### src/rtl/pattern_gen_pkg.sv
`default_nettype none
// ============================================================================
// Module      : pattern_gen_pkg
// Description : Shared mode codes, config field positions, dither table and
//               colour-bar mapping for the VGA test-pattern generator.
// Revision    : 1.0 - initial release
// ============================================================================
package pattern_gen_pkg;

  // Pattern mode codes (cfg[6:4])
  localparam logic [2:0] MODE_PASS  = 3'd0;
  localparam logic [2:0] MODE_RAMP  = 3'd1;
  localparam logic [2:0] MODE_BARS  = 3'd2;
  localparam logic [2:0] MODE_XORS  = 3'd3;
  localparam logic [2:0] MODE_CHECK = 3'd4;

  // Config byte layout: [7] reserved, [6:4] mode, [3:2] divider, [1:0] primary
  localparam int CFG_MODE_MSB = 6;
  localparam int CFG_MODE_LSB = 4;
  localparam int CFG_DIV_MSB  = 3;
  localparam int CFG_DIV_LSB  = 2;
  localparam int CFG_PRI_MSB  = 1;
  localparam int CFG_PRI_LSB  = 0;

  // 2x2 ordered-dither threshold, indexed by {vpos[0], hpos[0]}
  function automatic logic [1:0] bayer_val(input logic [1:0] idx);
    case (idx)
      2'd0:    return 2'd0;
      2'd1:    return 2'd2;
      2'd2:    return 2'd3;
      default: return 2'd1;
    endcase
  endfunction

  // Bar index (0 = leftmost) to {r,g,b} on/off bits; bar 0 is white, 7 black
  function automatic logic [2:0] bar_colour(input logic [2:0] idx);
    logic [2:0] c;
    c = 3'd7 - idx;
    return {c[1], c[2], c[0]};
  endfunction

  // 8-bit add that clamps at 255 instead of wrapping
  function automatic logic [7:0] sat_add8(input logic [7:0] v, input logic [9:0] a);
    logic [9:0] s;
    s = {2'b00, v} + a;
    return (s > 10'd255) ? 8'hFF : s[7:0];
  endfunction

endpackage
`default_nettype wire

### src/rtl/pattern_pipe.sv
`default_nettype none
// ============================================================================
// Module      : pattern_pipe
// Description : Parametrised-depth register delay line with a configurable
//               reset value. Used to delay-match syncs/blank and colour data.
// Revision    : 1.0 - initial release
// ============================================================================
module pattern_pipe #(
  parameter int             W       = 1,
  parameter int             DEPTH   = 1,
  parameter logic [W-1:0]   RST_VAL = '0
) (
  input  logic         clk,
  input  logic         reset,
  input  logic [W-1:0] d_i,
  output logic [W-1:0] q_o
);

  logic [W-1:0] stage_q [DEPTH];

  // Shift the input through DEPTH register stages
  always_ff @(posedge clk or posedge reset) begin
    if (reset) begin
      for (int k = 0; k < DEPTH; k++) stage_q[k] <= RST_VAL;
    end else begin
      stage_q[0] <= d_i;
      for (int k = 1; k < DEPTH; k++) stage_q[k] <= stage_q[k-1];
    end
  end

  assign q_o = stage_q[DEPTH-1];

endmodule
`default_nettype wire

### src/rtl/pattern_gen.sv
`default_nettype none
// ============================================================================
// Module      : pattern_gen
// Description : VGA test-pattern generator. Frame-boundary config loading,
//               PASS/RAMP/BARS/XORS/CHECKER patterns, BPC truncation, and a
//               PIPE-deep output register with delay-matched syncs and blank.
//               Optional ordered 2x2 dither: define PATTERN_GEN_DITHER_EN.
// Revision    : 1.0 - initial release
// ============================================================================
module pattern_gen #(
  parameter int         BPC       = 8,
  parameter int         PIPE      = 1,
  parameter logic [7:0] RESET_CFG = 8'h10
) (
  input  logic           clk,
  input  logic           reset,
  input  logic [7:0]     cfg_in,
  input  logic           cfg_load,
  output logic           cfg_pending,
  input  logic [7:0]     pix_in,
  input  logic [9:0]     hpos,
  input  logic [9:0]     vpos,
  input  logic           visible,
  input  logic           vmax,
  input  logic           hsync_in,
  input  logic           vsync_in,
  output logic           hsync,
  output logic           vsync,
  output logic           blank,
  output logic [BPC-1:0] r,
  output logic [BPC-1:0] g,
  output logic [BPC-1:0] b,
  output logic [7:0]     frame
);

  import pattern_gen_pkg::*;

  logic [7:0] cfg_act_q,  cfg_act_d;
  logic [7:0] cfg_pend_q, cfg_pend_d;
  logic       pend_vld_q, pend_vld_d;
  logic [7:0] frame_q,    frame_d;

  // Config handshake and frame counter next state
  always_comb begin
    cfg_act_d  = cfg_act_q;
    cfg_pend_d = cfg_pend_q;
    pend_vld_d = pend_vld_q;
    if (cfg_load && vmax) begin
      // Load on the boundary itself goes live at once; any older pending is dropped
      cfg_act_d  = cfg_in;
      pend_vld_d = 1'b0;
    end else if (cfg_load) begin
      cfg_pend_d = cfg_in;
      pend_vld_d = 1'b1;
    end else if (vmax && pend_vld_q) begin
      cfg_act_d  = cfg_pend_q;
      pend_vld_d = 1'b0;
    end
    frame_d = vmax ? frame_q + 8'd1 : frame_q;
  end

  // Config and frame state registers
  always_ff @(posedge clk or posedge reset) begin
    if (reset) begin
      cfg_act_q  <= RESET_CFG;
      cfg_pend_q <= 8'h00;
      pend_vld_q <= 1'b0;
      frame_q    <= 8'h00;
    end else begin
      cfg_act_q  <= cfg_act_d;
      cfg_pend_q <= cfg_pend_d;
      pend_vld_q <= pend_vld_d;
      frame_q    <= frame_d;
    end
  end

  assign cfg_pending = pend_vld_q;
  assign frame       = frame_q;

  logic [2:0] mode_w;
  logic [1:0] div_w;
  logic [1:0] pri_w;
  logic [7:0] h8_w, v8_w, ra_w;
  logic [2:0] bar_idx_w, bar_rgb_w;
  logic       chk_p_w;

  assign mode_w    = cfg_act_q[CFG_MODE_MSB:CFG_MODE_LSB];
  assign div_w     = cfg_act_q[CFG_DIV_MSB:CFG_DIV_LSB];
  assign pri_w     = cfg_act_q[CFG_PRI_MSB:CFG_PRI_LSB];
  assign h8_w      = hpos[7:0];
  assign v8_w      = vpos[7:0];
  assign ra_w      = 8'(hpos >> div_w);
  assign bar_idx_w = 3'(hpos >> (4'd6 + {2'b00, div_w}));
  assign bar_rgb_w = bar_colour(bar_idx_w);
  assign chk_p_w   = 1'((hpos ^ vpos) >> (4'd3 + {2'b00, div_w}));

  logic [7:0] pat_r_w, pat_g_w, pat_b_w;

  // 8-bit-per-channel pattern selected by the active config
  always_comb begin
    pat_r_w = 8'h00;
    pat_g_w = 8'h00;
    pat_b_w = 8'h00;
    case (mode_w)
      MODE_PASS: begin
        pat_r_w = pix_in;
        pat_g_w = pix_in;
        pat_b_w = pix_in;
      end
      MODE_RAMP: begin
        case (pri_w)
          2'd0:    {pat_r_w, pat_g_w, pat_b_w} = {ra_w, v8_w, frame_q};
          2'd1:    {pat_r_w, pat_g_w, pat_b_w} = {frame_q, ra_w, v8_w};
          2'd2:    {pat_r_w, pat_g_w, pat_b_w} = {v8_w, frame_q, ra_w};
          default: {pat_r_w, pat_g_w, pat_b_w} = {ra_w, ra_w, ra_w};
        endcase
      end
      MODE_BARS: begin
        case (pri_w)
          // Channel check: one bar bit replicated onto all three channels
          2'd0:    {pat_r_w, pat_g_w, pat_b_w} = {3{{8{bar_rgb_w[2]}}}};
          2'd1:    {pat_r_w, pat_g_w, pat_b_w} = {3{{8{bar_rgb_w[1]}}}};
          2'd2:    {pat_r_w, pat_g_w, pat_b_w} = {3{{8{bar_rgb_w[0]}}}};
          default: {pat_r_w, pat_g_w, pat_b_w} =
                     {{8{bar_rgb_w[2]}}, {8{bar_rgb_w[1]}}, {8{bar_rgb_w[0]}}};
        endcase
      end
      MODE_XORS: begin
        pat_r_w = h8_w ^ v8_w;
        pat_g_w = h8_w & v8_w;
        pat_b_w = h8_w - v8_w + frame_q;
      end
      MODE_CHECK: begin
        if (chk_p_w) begin
          pat_r_w = (pri_w == 2'd0 || pri_w == 2'd3) ? 8'hFF : 8'h00;
          pat_g_w = (pri_w == 2'd1 || pri_w == 2'd3) ? 8'hFF : 8'h00;
          pat_b_w = (pri_w == 2'd2 || pri_w == 2'd3) ? 8'hFF : 8'h00;
        end
      end
      default: ;
    endcase
  end

  logic [7:0] dith_r_w, dith_g_w, dith_b_w;

`ifdef PATTERN_GEN_DITHER_EN
  generate
    if (BPC < 8) begin : g_dither
      logic [1:0] d_w;
      logic [9:0] add_w;
      logic       en_w;
      assign d_w   = bayer_val({vpos[0], hpos[0]});
      // Threshold scaled to a quarter of one output LSB step
      assign add_w = ({8'd0, d_w} << (8 - BPC)) >> 2;
      assign en_w  = (mode_w != MODE_PASS);
      assign dith_r_w = en_w ? sat_add8(pat_r_w, add_w) : pat_r_w;
      assign dith_g_w = en_w ? sat_add8(pat_g_w, add_w) : pat_g_w;
      assign dith_b_w = en_w ? sat_add8(pat_b_w, add_w) : pat_b_w;
    end else begin : g_no_dither
      assign dith_r_w = pat_r_w;
      assign dith_g_w = pat_g_w;
      assign dith_b_w = pat_b_w;
    end
  endgenerate
`else
  assign dith_r_w = pat_r_w;
  assign dith_g_w = pat_g_w;
  assign dith_b_w = pat_b_w;
`endif

  logic [3*BPC-1:0] rgb_d_w, rgb_q_w;
  logic [2:0]       sync_q_w;

  // Keep the top BPC bits and black out everything outside active video
  assign rgb_d_w = visible ? {dith_r_w[7 -: BPC], dith_g_w[7 -: BPC], dith_b_w[7 -: BPC]}
                           : '0;

  pattern_pipe #(
    .W       (3*BPC),
    .DEPTH   (PIPE),
    .RST_VAL ({(3*BPC){1'b0}})
  ) u_rgb_pipe (
    .clk   (clk),
    .reset (reset),
    .d_i   (rgb_d_w),
    .q_o   (rgb_q_w)
  );

  // Blank resets high so the output reads as blanked until real video arrives
  pattern_pipe #(
    .W       (3),
    .DEPTH   (PIPE),
    .RST_VAL (3'b001)
  ) u_sync_pipe (
    .clk   (clk),
    .reset (reset),
    .d_i   ({hsync_in, vsync_in, ~visible}),
    .q_o   (sync_q_w)
  );

  assign r     = rgb_q_w[3*BPC-1 -: BPC];
  assign g     = rgb_q_w[2*BPC-1 -: BPC];
  assign b     = rgb_q_w[BPC-1:0];
  assign hsync = sync_q_w[2];
  assign vsync = sync_q_w[1];
  assign blank = sync_q_w[0];

  // Reserved config bit and truncated-away low bits have no consumer
  logic unused_w;
  assign unused_w = ^{cfg_act_q[7], dith_r_w, dith_g_w, dith_b_w};

endmodule
`default_nettype wire

### config.mk
export PLATFORM = asap7
export DESIGN_NAME = pattern_gen
export DESIGN_NICKNAME = d
export VERILOG_FILES = /design/src/rtl/pattern_gen_pkg.sv /design/src/rtl/pattern_pipe.sv /design/src/rtl/pattern_gen.sv
export SDC_FILE = /design/constraint.sdc
export NUM_CORES = 1
export LEC_CHECK = 0
export BUFFER_PORTS_ARGS = -buffer_cell BUFx2_ASAP7_75t_R
export CAP_MARGIN = 15
export CELL_PAD_IN_SITES_DETAIL_PLACEMENT = 0
export CELL_PAD_IN_SITES_GLOBAL_PLACEMENT = 2
export CORE_MARGIN = 2
export CORE_UTILIZATION = 41
export CORNER = TC
export DETAILED_ROUTE_END_ITERATION = 10
export HOLD_SLACK_MARGIN = 8.0
export PLACE_DENSITY_LB_ADDON = 0.1
export SLEW_MARGIN = 20
export SYNTH_ARGS = -nofsm -noshare
export SYNTH_HDL_FRONTEND = slang
export SYNTH_HIERARCHICAL = 1
export SYNTH_MINIMUM_KEEP_SIZE = 0
export SYNTH_SLANG_ARGS = --single-unit
### constraint.sdc
# times in ps, capacitances in fF
create_clock -name clk -period 1050 [get_ports clk]
set_clock_uncertainty 10 [all_clocks]
set_input_delay 157.5 -clock clk [delete_from_list [all_inputs] [get_ports clk]]
set_output_delay 157.5 -clock clk [all_outputs]
set_load 3 [all_outputs]
==> qor.txt, run 1 <==
Status: finished clean
Critical Path Source: hpos[4]
Top_reg_cell synth: DFFASRHQNx1
Synthesized area: 63.9 um^2
CP bufs+invs: 2
Maxcap violations: 0
Vias in the first global route: 4,438
Least-Margin Pin Slew: 230 ps
Root buf cell: BUFx4
Post-synthesis sequential area ratio: 29.7%
Tot GR Track Use: 6.96%
Synth top area share: 29.7%
Design Area, Final: 72.0 um^2
Post-Route WL: 1550 um
Detail Placement HPWL: 1230 um
First-pass GRT wire length: 2400 um
Origin of the critical flop-to-flop path: frame[1]
Yosys cell types: 43
Asr flop ratio synth: 100%
Post-layout net count: 636
Critical path cell sequence: BUFx2, INVx1, FAx1, XOR2x2, AND4x1, AO22x1, NOR2x1, AO221x2
CTS Buf Count: 5
Layout cell share with drive strength beyond 1: 44.8%
Initial detailed-routing violation count: 99
Critical Path End Type: flop
Cell family contributing the most delay on the critical path: adder cells
Slowest stage delay, CP: 157 ps
Setup-failing EPs final: 0
Critical Path RT: 1096 ps
Antenna-violating nets left: 0
Synth top area cells: DFFASRHQNx1 (30%), OA21x2 (6.9%), AO21x1 (4.9%)
Inst Count DP: 669
Post-route DRC: 0
Initial Utilization: 42.4%
Seq pwr share: 27.6%
Clk pwr share: 9.6%
Peak Freq: 2020 MHz
Sw Ratio: 43.9%
Total number of vias: 4,826
Post-layout min period: 496 ps
Via-to-Cell Ratio: 7.13
Cells after Synth: 490
Final period util: 47.2%
R2R setup slack: 590 ps
Drt pass-1 iters: 4
Synth Area per Inst: 0.130 um^2
Worst-path clk slew: 29 ps
Area of placed instances: 71.2 um^2
Leak pwr: 49.5 nW
GR Overflow Total: 0
Cell taking the most area after synthesis: DFFASRHQNx1
Fin Setup TNS: 0 ps
Depth of the worst register-to-register path: 8
Critical path depth in cells: 8
Comb power frac: 62.8%
IO Pins: 79
Worst setup endpoint: u_rgb_pipe/q_o[7]
Hold WC Path Type: flop to flop
Total clock sinks: 50
Core box area: 151 um^2
Seq cells post-synth: 50
H-tree depth: 2
CTS tree: built
Max IR drop VDD: 968 uV
Int Pwr: 0.000172 W
CP max-delay cell: FAx1
Fin. Hold Viols: 0
Chip Height: 16.5 um
Wire per inst: 2.28 um
DIE AREA: 272 um^2
Switching Power: 0.000135 W
Fin. max-slew vios: 0
Pwr dens: 4270 nW/um^2
Longest Clk Path Bufs: 2
Port bufs: 75
Filler Cells Inserted: 873
Antenna diodes: 0
RSZ-0062 raised after global routing: no
Row Count: 45
Rel. slew slack: 28.0%
Max FO, Critical Path: 8
Yosys warns: 34
Worst reg2reg endpoint: u_rgb_pipe/q_o[4]
Critical Path Source Type: primary input
Worst EP arrival: 541 ps
Post-CTS Hold Fix Bufs: 0
RD Place Congestion: 0.584
Finished Layout Cells: 677
Area growth, synth to finish: 12.6%
Worst-Skew Late Latency: 61 ps
Postcts setup bufs: 0
Post_cts resized: 0
Crit Path Class: primary input to flop
Die width: 16.5 um
Largest net degree at the start of global routing: 36
metrics by stage:
stage	setup WS [ps]	util (%)	hold slack [ps]	total power, W
6_report	554	47.7	59.5	0.000307
5_1_grt	545	47.7	63.7	0.000322
4_1_cts	555	47.7	59.8	0.000309
3_5_place_dp	492	47.2	60.9	0.000280
3_3_place_gp	494	47.2	60.9	0.000278
2_1_floorplan	562	-	59.0	0.000249
cells in the mapped netlist, types with 14 or more instances:
cell type and number:
DFFASRHQNx1 50, OA21x2 43, AO21x1 36, INVx1 35, NAND2x1 33, INVx3 29, OA211x2 25, AND2x2 22
BUFx2 22, AO22x1 20, AO32x1 15, OR2x2 14
routing by layer:
layer,GRT usage [%],vias up,routed length [um]
M6,0,0,0
M4,2.39,49,157
M7,0.0213,-,0
M2,16.1,2666,609
M3,13.6,278,722
M1,-,1833,-
M5,1.68,0,56
cell type report:
cell class / instances / area, um^2 / area share, %
clock buffer: 6 / 0.583 / 0.811
clock inverter: 2 / 0.160 / 0.223
inverter: 69 / 3.97 / 5.51
multi-input combinational: 334 / 37.9 / 52.7
sequential: 50 / 19.0 / 26.3
tap: 90 / 2.62 / 3.65
tie: 50 / 2.19 / 3.04
timing repair buffer: 76 / 5.55 / 7.72
flip-flops by register name, indices dropped and copies added, names as in the netlist:
register	flops
u_sync_pipe/q_o	3
cfg_pending	1
cfg_pend_q	7
frame	8
cfg_act_q	7
u_rgb_pipe/q_o	24
placed cells by master (no fill, tap or decap), types with 3 or more instances in the layout:
| cell | count |
|---|---|
| AND2x2 | 22 |
| AND3x1 | 11 |
| AO211x2 | 3 |
| AO21x1 | 36 |
| AO221x1 | 5 |
| AO222x2 | 3 |
| AO22x1 | 20 |
| AO22x2 | 3 |
| AO32x1 | 15 |
| AOI211x1 | 7 |
| AOI21x1 | 9 |
| BUFx2 | 76 |
| BUFx4 | 5 |
| DFFASRHQNx1 | 50 |
| FAx1 | 7 |
| INVx1 | 35 |
| INVx2 | 4 |
| INVx3 | 30 |
| MAJx2 | 3 |
| NAND2x1 | 33 |
| NAND3x1 | 3 |
| NOR2x1 | 7 |
| OA211x2 | 25 |
| OA21x2 | 43 |
| OAI21x1 | 13 |
| OR2x2 | 14 |
| OR3x1 | 13 |
| OR4x1 | 4 |
| TIEHIx1 | 50 |
| XNOR2x2 | 11 |
| XOR2x2 | 12 |
power by group through the flow:
stage,Combinational (W),Clock [W],Sequential (W)
after floorplan,0.000171,0,0.0000783
after CTS,0.000194,0.0000303,0.0000846
after global routing,0.000204,0.0000319,0.0000860
after global placement,0.000192,0,0.0000859
after detailed placement,0.000194,0,0.0000863
final,0.000193,0.0000294,0.0000847
kinds of logic after synthesis:
group / Yosys count / synth area share, %
AND/OR/NAND/NOR: 110 / 15.6
buffers and inverters: 103 / 10.8
adder cells (fa/ha/maj): 10 / 2.85
flip-flops: 50 / 29.7
AO/OA/AOI/OAI: 188 / 34.2
XOR/XNOR: 26 / 6.59
other: 3 / 0.205
worst min path at each step:
stage	from	endpoint	slack, ps	cells after the start
2_1_floorplan	cfg_pend_q[0]	cfg_pend_q[0]	59	2
3_3_place_gp	cfg_pend_q[0]	cfg_pend_q[0]	61	2
3_5_place_dp	cfg_pend_q[0]	cfg_pend_q[0]	61	2
4_1_cts	cfg_pend_q[0]	cfg_pend_q[0]	60	2
5_1_grt	cfg_pend_q[0]	cfg_pend_q[0]	64	2
6_report	cfg_pend_q[0]	cfg_pend_q[0]	59	2
worst register-to-register path: stages (launching register included):
cell         delay (ps)
DFFASRHQNx1          91
FAx1                123
FAx1                 47
INVx1                24
OA211x2              39
AO21x1               25
XOR2x2               36
AO221x1              25
OA21x2               22
(Power assumes the default switching activity.)
==> inputs of run 2 (changes only) <==
--- a/config.mk
+++ b/config.mk
@@ -10,7 +10,7 @@
 export CELL_PAD_IN_SITES_DETAIL_PLACEMENT = 0
 export CELL_PAD_IN_SITES_GLOBAL_PLACEMENT = 2
 export CORE_MARGIN = 2
-export CORE_UTILIZATION = 41
+export CORE_UTILIZATION = 38
 export CORNER = TC
 export DETAILED_ROUTE_END_ITERATION = 10
 export HOLD_SLACK_MARGIN = 8.0
==> constraint.sdc (replaced) <==
# times in ps, capacitances in fF
create_clock -name clk -period 480 [get_ports clk]
set_clock_uncertainty 10 [all_clocks]
set_input_delay 72 -clock clk [delete_from_list [all_inputs] [get_ports clk]]
set_output_delay 72 -clock clk [all_outputs]
set_load 3 [all_outputs]
==> run 2 against run 1 <==
Sequential share of layout area shrank 0.43 points. Via count grew 1.6%. Largest power group unchanged. Final area grew 1.7%. Clock-buffer cell count is the same. Utilization shrank 3.0 points. Total power grew 130%.
==> qor.txt, run 2 (synthesized netlist as in run 1, its figures left out) <==
Status: finished clean
Die width: 17.0 um (+2.9%)
Post-route DRC: 0 (unchanged)
Port bufs: 75 (unchanged)
Seq. cell area: 19.0 um^2 (unchanged)
Wire per inst: 2.31 um (+1.1%)
Leak pwr: 50.8 nW (+2.8%)
Crit Path Class: flop to flop
Critical Path RT: 514 ps (-582 ps)
Fin Setup TNS: 0 ps (unchanged)
IO Pins: 79 (unchanged)
Total clock sinks: 50 (unchanged)
Area of the multi-input gates: 37.9 um^2 (unchanged)
Fin. Hold Viols: 0 (unchanged)
H-tree depth: 2 (unchanged)
DP Worst Slack: 15.3 ps (-477 ps)
Most frequent cells in the layout: BUFx2 (78), DFFASRHQNx1 (50), TIEHIx1 (50), OA21x2 (43), AO21x1 (36)
Least-Margin Pin Slew: 199 ps (-31.5 ps)
Critical Path Source Type: flop
Drt pass-1 iters: 4 (unchanged)
First-pass GRT wire length: 2460 um (+2.8%)
Max IR drop VDD: 1890 uV (+95%)
Area of placed instances: 72.0 um^2 (+1.1%)
Longest Clk Path Bufs: 2 (unchanged)
Post-layout min period: 444 ps
Antenna-violating nets left: 0 (unchanged)
Max reg flops: 24 (unchanged)
CTS tree: built
RSZ-0062 raised after global routing: no
Hold WC Path Type: primary input to flop
Pwr dens: 9460 nW/um^2 (+120%)
Design Area, Final: 73.1 um^2 (+1.7%)
Via-to-Cell Ratio: 7.09 (-0.57%)
DIE AREA: 288 um^2 (+6.0%)
Chip Height: 17.0 um (+2.9%)
Area growth, synth to finish: 14.4%
Fin. max-slew vios: 0 (unchanged)
Max FO, Critical Path: 6 (-2)
Total number of vias: 4,905 (+1.6%)
Final Total Pwr: 0.000692 W (+130%)
Largest net degree at the start of global routing: 36 (unchanged)
Vias in the first global route: 4,492 (+1.2%)
Core box area: 164 um^2 (+8.5%)
Post_cts resized: 0 (unchanged)
Worst-Skew Late Latency: 63 ps (+2 ps)
RD Place Congestion: 0.569 (-2.4%)
Rel. slew slack: 37.9% (+9.8 points)
Post-layout net count: 647 (+1.7%)
Post-Route WL: 1600 um (+3.4%)
Row Count: 47 (+4.4%)
Antenna diodes: 0 (unchanged)
GR Overflow Total: 0 (unchanged)
Layout cell share with drive strength beyond 1: 45.8% (+1.0 points)
Detail Placement HPWL: 1290 um (+4.4%)
Peak Freq: 2250 MHz
Setup-failing EPs final: 0 (unchanged)
Most common cell after layout, fill and taps aside: BUFx2
Worst EP arrival: 478 ps (-64 ps)
Final period util: 92.4%
Fin worst setup slack: 36.3 ps (-518 ps)
Root buf cell: BUFx4
Maxcap violations: 0 (unchanged)
Worst-path clk slew: 31 ps (+2 ps)
Initial detailed-routing violation count: 139 (+40%)
Critical Path End Type: flop
CTS Buf Count: 5 (unchanged)
Initial Utilization: 39.0% (-3.3 points)
Filler Cells Inserted: 919 (+5.3%)
Tot GR Track Use: 6.71% (-0.25 points)
==> run 2: area by class of cell <==
| type | instances | share of cell area, % |
|---|---|---|
| timing repair buffer | 87 | 8.85 |
| multi-input combinational | 334 | 51.8 |
| tap | 94 | 3.75 |
| tie | 50 | 2.99 |
| clock inverter | 2 | 0.259 |
| inverter | 69 | 5.42 |
| sequential | 50 | 25.9 |
| clock buffer | 6 | 0.977 |
==> run 2: final timing paths <==
| check | startpoint | end | slack, ps | cells after the start |
|---|---|---|---|---|
| setup / recovery | frame[1] | u_rgb_pipe/q_o[4] | 36 | 8 |
| hold / removal | vsync_in | u_sync_pipe/q_o[1] | 14 | 2 |
| setup reg to reg | frame[1] | u_rgb_pipe/q_o[4] | 36 | 8 |
| hold reg to reg | cfg_pend_q[0] | cfg_pend_q[0] | 60 | 2 |
| max in group asynchronous | reset | cfg_act_q[4] | 306 | 3 |
| min in group asynchronous | reset | u_sync_pipe/q_o[0] | 18 | 3 |
==> run 2: per-stage QoR <==
| stage | cells | util, % | hold slack, ps |
|---|---|---|---|
| detailed placement | 681 | 44.0 | 62.0 |
| floorplan | 537 | - | 41.9 |
| CTS | 692 | 44.7 | 11.7 |
| global route | 692 | 44.7 | 9.15 |
| global placement | 681 | 44.0 | 60.6 |
| finish | 692 | 44.7 | 13.8 |
==> run 2: what timing repair did <==
action | in CTS | in global routing
endpoints found under the hold margin | 5 | 0
setup buffers | 0 | 0
hold buffers | 3 | 0
==> run 2: power by group <==
part	total, W	leakage (nW)	switching (W)	internal (W)
registers	0.000174	8.38	0.0000355	0.000139
logic	0.000443	41.3	0.000221	0.000222
clock network	0.0000743	1.13	0.0000442	0.0000301
total	0.000692	50.8	0.000301	0.000391
==> run 2: worst max-delay path, stage by stage (launching register included) <==
cell and delay [ps]:
DFFASRHQNx1 91, FAx1 111, FAx1 44, INVx1 21
OA211x2 38, AO21x1 27, XOR2x2 36, AO221x1 24
OA21x2 22
==> run 2: layer usage <==
metal / wire, um / global-route usage (%)
M2: 653 / 15.7
M3: 745 / 13.0
M4: 140 / 2.17
M5: 57 / 1.77
M6: 0 / 0
M7: 0 / 0
==> inputs of run 3 (changes only) <==
--- a/config.mk
+++ b/config.mk
@@ -9,6 +9,7 @@
 export CAP_MARGIN = 15
 export CELL_PAD_IN_SITES_DETAIL_PLACEMENT = 0
 export CELL_PAD_IN_SITES_GLOBAL_PLACEMENT = 2
+export CORE_ASPECT_RATIO = 1.5
 export CORE_MARGIN = 2
 export CORE_UTILIZATION = 38
 export CORNER = TC
==> run 3 against run 2 <==
Die area rose by 0.74%. Global-route usage barely moved. Final area rose by 0.88%. Hold slack improved by 2.0 ps. Largest power group unchanged. Highest routed layer unchanged.
==> qor.txt, run 3 (synthesized netlist as in run 1, its figures left out) <==
Status: finished clean
Area of placed instances: 72.7 um^2 (+0.89%)
Post-layout net count: 647 (unchanged)
DP Worst Slack: 22.9 ps (+7.57 ps)
Rel. slew slack: 37.1% (-0.76 points)
H-tree depth: 2 (unchanged)
Peak Freq: 2290 MHz (+1.4%)
DIE AREA: 290 um^2 (+0.74%)
Design Area, Final: 73.8 um^2 (+0.88%)
Tot GR Track Use: 6.66% (-0.045 points)
Largest net degree at the start of global routing: 36 (unchanged)
Most common cell after layout, fill and taps aside: BUFx2
IO Pins: 79 (unchanged)
Post-layout min period: 437 ps (-6.18 ps)
Initial detailed-routing violation count: 101 (-27%)
Fin Setup TNS: 0 ps (unchanged)
Drt pass-1 iters: 4 (unchanged)
Filler Cells Inserted: 884 (-3.8%)
Fin worst setup slack: 42.5 ps (+6.18 ps)
Antenna diodes: 0 (unchanged)
Max FO, Critical Path: 8 (+2)
Post-route DRC: 0 (unchanged)
Setup-failing EPs final: 0 (unchanged)
Leak pwr: 50.8 nW (unchanged)
Root buf cell: BUFx4
Die width: 14.6 um (-14%)
Total clock sinks: 50 (unchanged)
Fin. max-slew vios: 0 (unchanged)
RSZ-0062 raised after global routing: no
Fin. Hold Viols: 0 (unchanged)
Final Core Density: 44.7% (+0.085 points)
CTS tree: built
Critical Path RT: 525 ps (+11 ps)
Row Count: 58 (+23%)
Critical Path Source Type: flop
Least-Margin Pin Slew: 201 ps (+2.42 ps)
Layout cell share with drive strength beyond 1: 45.8% (unchanged)
Final Total Pwr: 0.000686 W (-0.81%)
Core box area: 165 um^2 (+0.69%)
Crit Path Class: flop to flop
Initial Utilization: 38.8% (-0.27 points)
Vias in the first global route: 4,506 (+0.31%)
Postcts setup bufs: 0 (unchanged)
Most frequent cells in the layout: BUFx2 (78), DFFASRHQNx1 (50), TIEHIx1 (50), OA21x2 (43), AO21x1 (36)
Max reg flops: 24 (unchanged)
Wire per inst: 2.26 um (-2.0%)
First-pass GRT wire length: 2460 um (-0.24%)
Worst-path clk slew: 32 ps (about the same)
Worst-Skew Late Latency: 61 ps (-2 ps)
Max IR drop VDD: 2360 uV (+25%)
GR Overflow Total: 0 (unchanged)
Antenna-violating nets left: 0 (unchanged)
Area growth, synth to finish: 15.4%
Worst EP arrival: 482 ps (+5 ps)
CTS Buf Count: 5 (unchanged)
Detail Placement HPWL: 1320 um (+2.7%)
Post_cts resized: 0 (unchanged)
Longest Clk Path Bufs: 2 (unchanged)
Via-to-Cell Ratio: 6.85 (-3.4%)
Total number of vias: 4,891 (-0.29%)
Pwr dens: 9300 nW/um^2 (-1.7%)
Chip Height: 19.9 um (+17%)
Port bufs: 75 (unchanged)
Maxcap violations: 0 (unchanged)
Post-Route WL: 1610 um (+1.1%)
Final period util: 91.1% (-1.3 points)
Hold WC Path Type: primary input to flop
RD Place Congestion: 0.609 (+6.9%)
Critical Path End Type: flop
run 3: report_power, final:
part | switching (W) | internal [W] | total [W]
Combinational | 0.000217 | 0.000221 | 0.000438
Sequential | 0.0000372 | 0.000139 | 0.000176
Clock | 0.0000423 | 0.0000301 | 0.0000724
Total | 0.000297 | 0.000390 | 0.000686
run 3: per-stage QoR:
step | instances | hold WS (ps)
finish | 714 | 15.8
CTS | 714 | 13.6
floorplan | 537 | 41.9
global route | 714 | 10.6
detailed placement | 703 | 61.3
global placement | 703 | 61.5
run 3: worst max-delay path, stage by stage, from the launching register on:
cell and delay (ps):
DFFASRHQNx1 85, FAx1 162, XOR2x2 64, AND4x1 28, AO22x1 31, NOR2x1 14
AO221x2 36
run 3: layout make-up:
cell class,count,area [um^2],area share (%)
inverters,69,3.97,5.37
flip-flops and latches,50,19.0,25.7
repair buffers,87,6.47,8.77
well taps,116,3.38,4.58
multi-input cells,334,37.9,51.4
tie cells,50,2.19,2.96
clock buffers,6,0.714,0.968
clock inverters,2,0.190,0.257
run 3: per-layer routing:
layer,wire length [um],vias up,track usage (%)
M7,0,-,0
M6,0,0,0
M5,57,0,1.73
M4,122,43,1.88
M3,879,242,15.4
M2,555,2753,13.0
M1,-,1853,-
run 3: timing repair:
item                                   in CTS  in global routing
setup endpoints to repair                   0                  0
endpoints found under the hold margin       5                  0
hold buffers                                3                  0
run 3: worst paths after layout:
path | start | to | slack (ps) | cells after the start
setup / recovery | frame[4] | u_rgb_pipe/q_o[7] | 43 | 6
hold / removal | hsync_in | u_sync_pipe/q_o[2] | 16 | 2
setup reg to reg | frame[4] | u_rgb_pipe/q_o[7] | 43 | 6
hold reg to reg | cfg_pend_q[0] | cfg_pend_q[0] | 60 | 2
max in group asynchronous | reset | cfg_act_q[4] | 353 | 4
min in group asynchronous | reset | u_sync_pipe/q_o[0] | 21 | 3
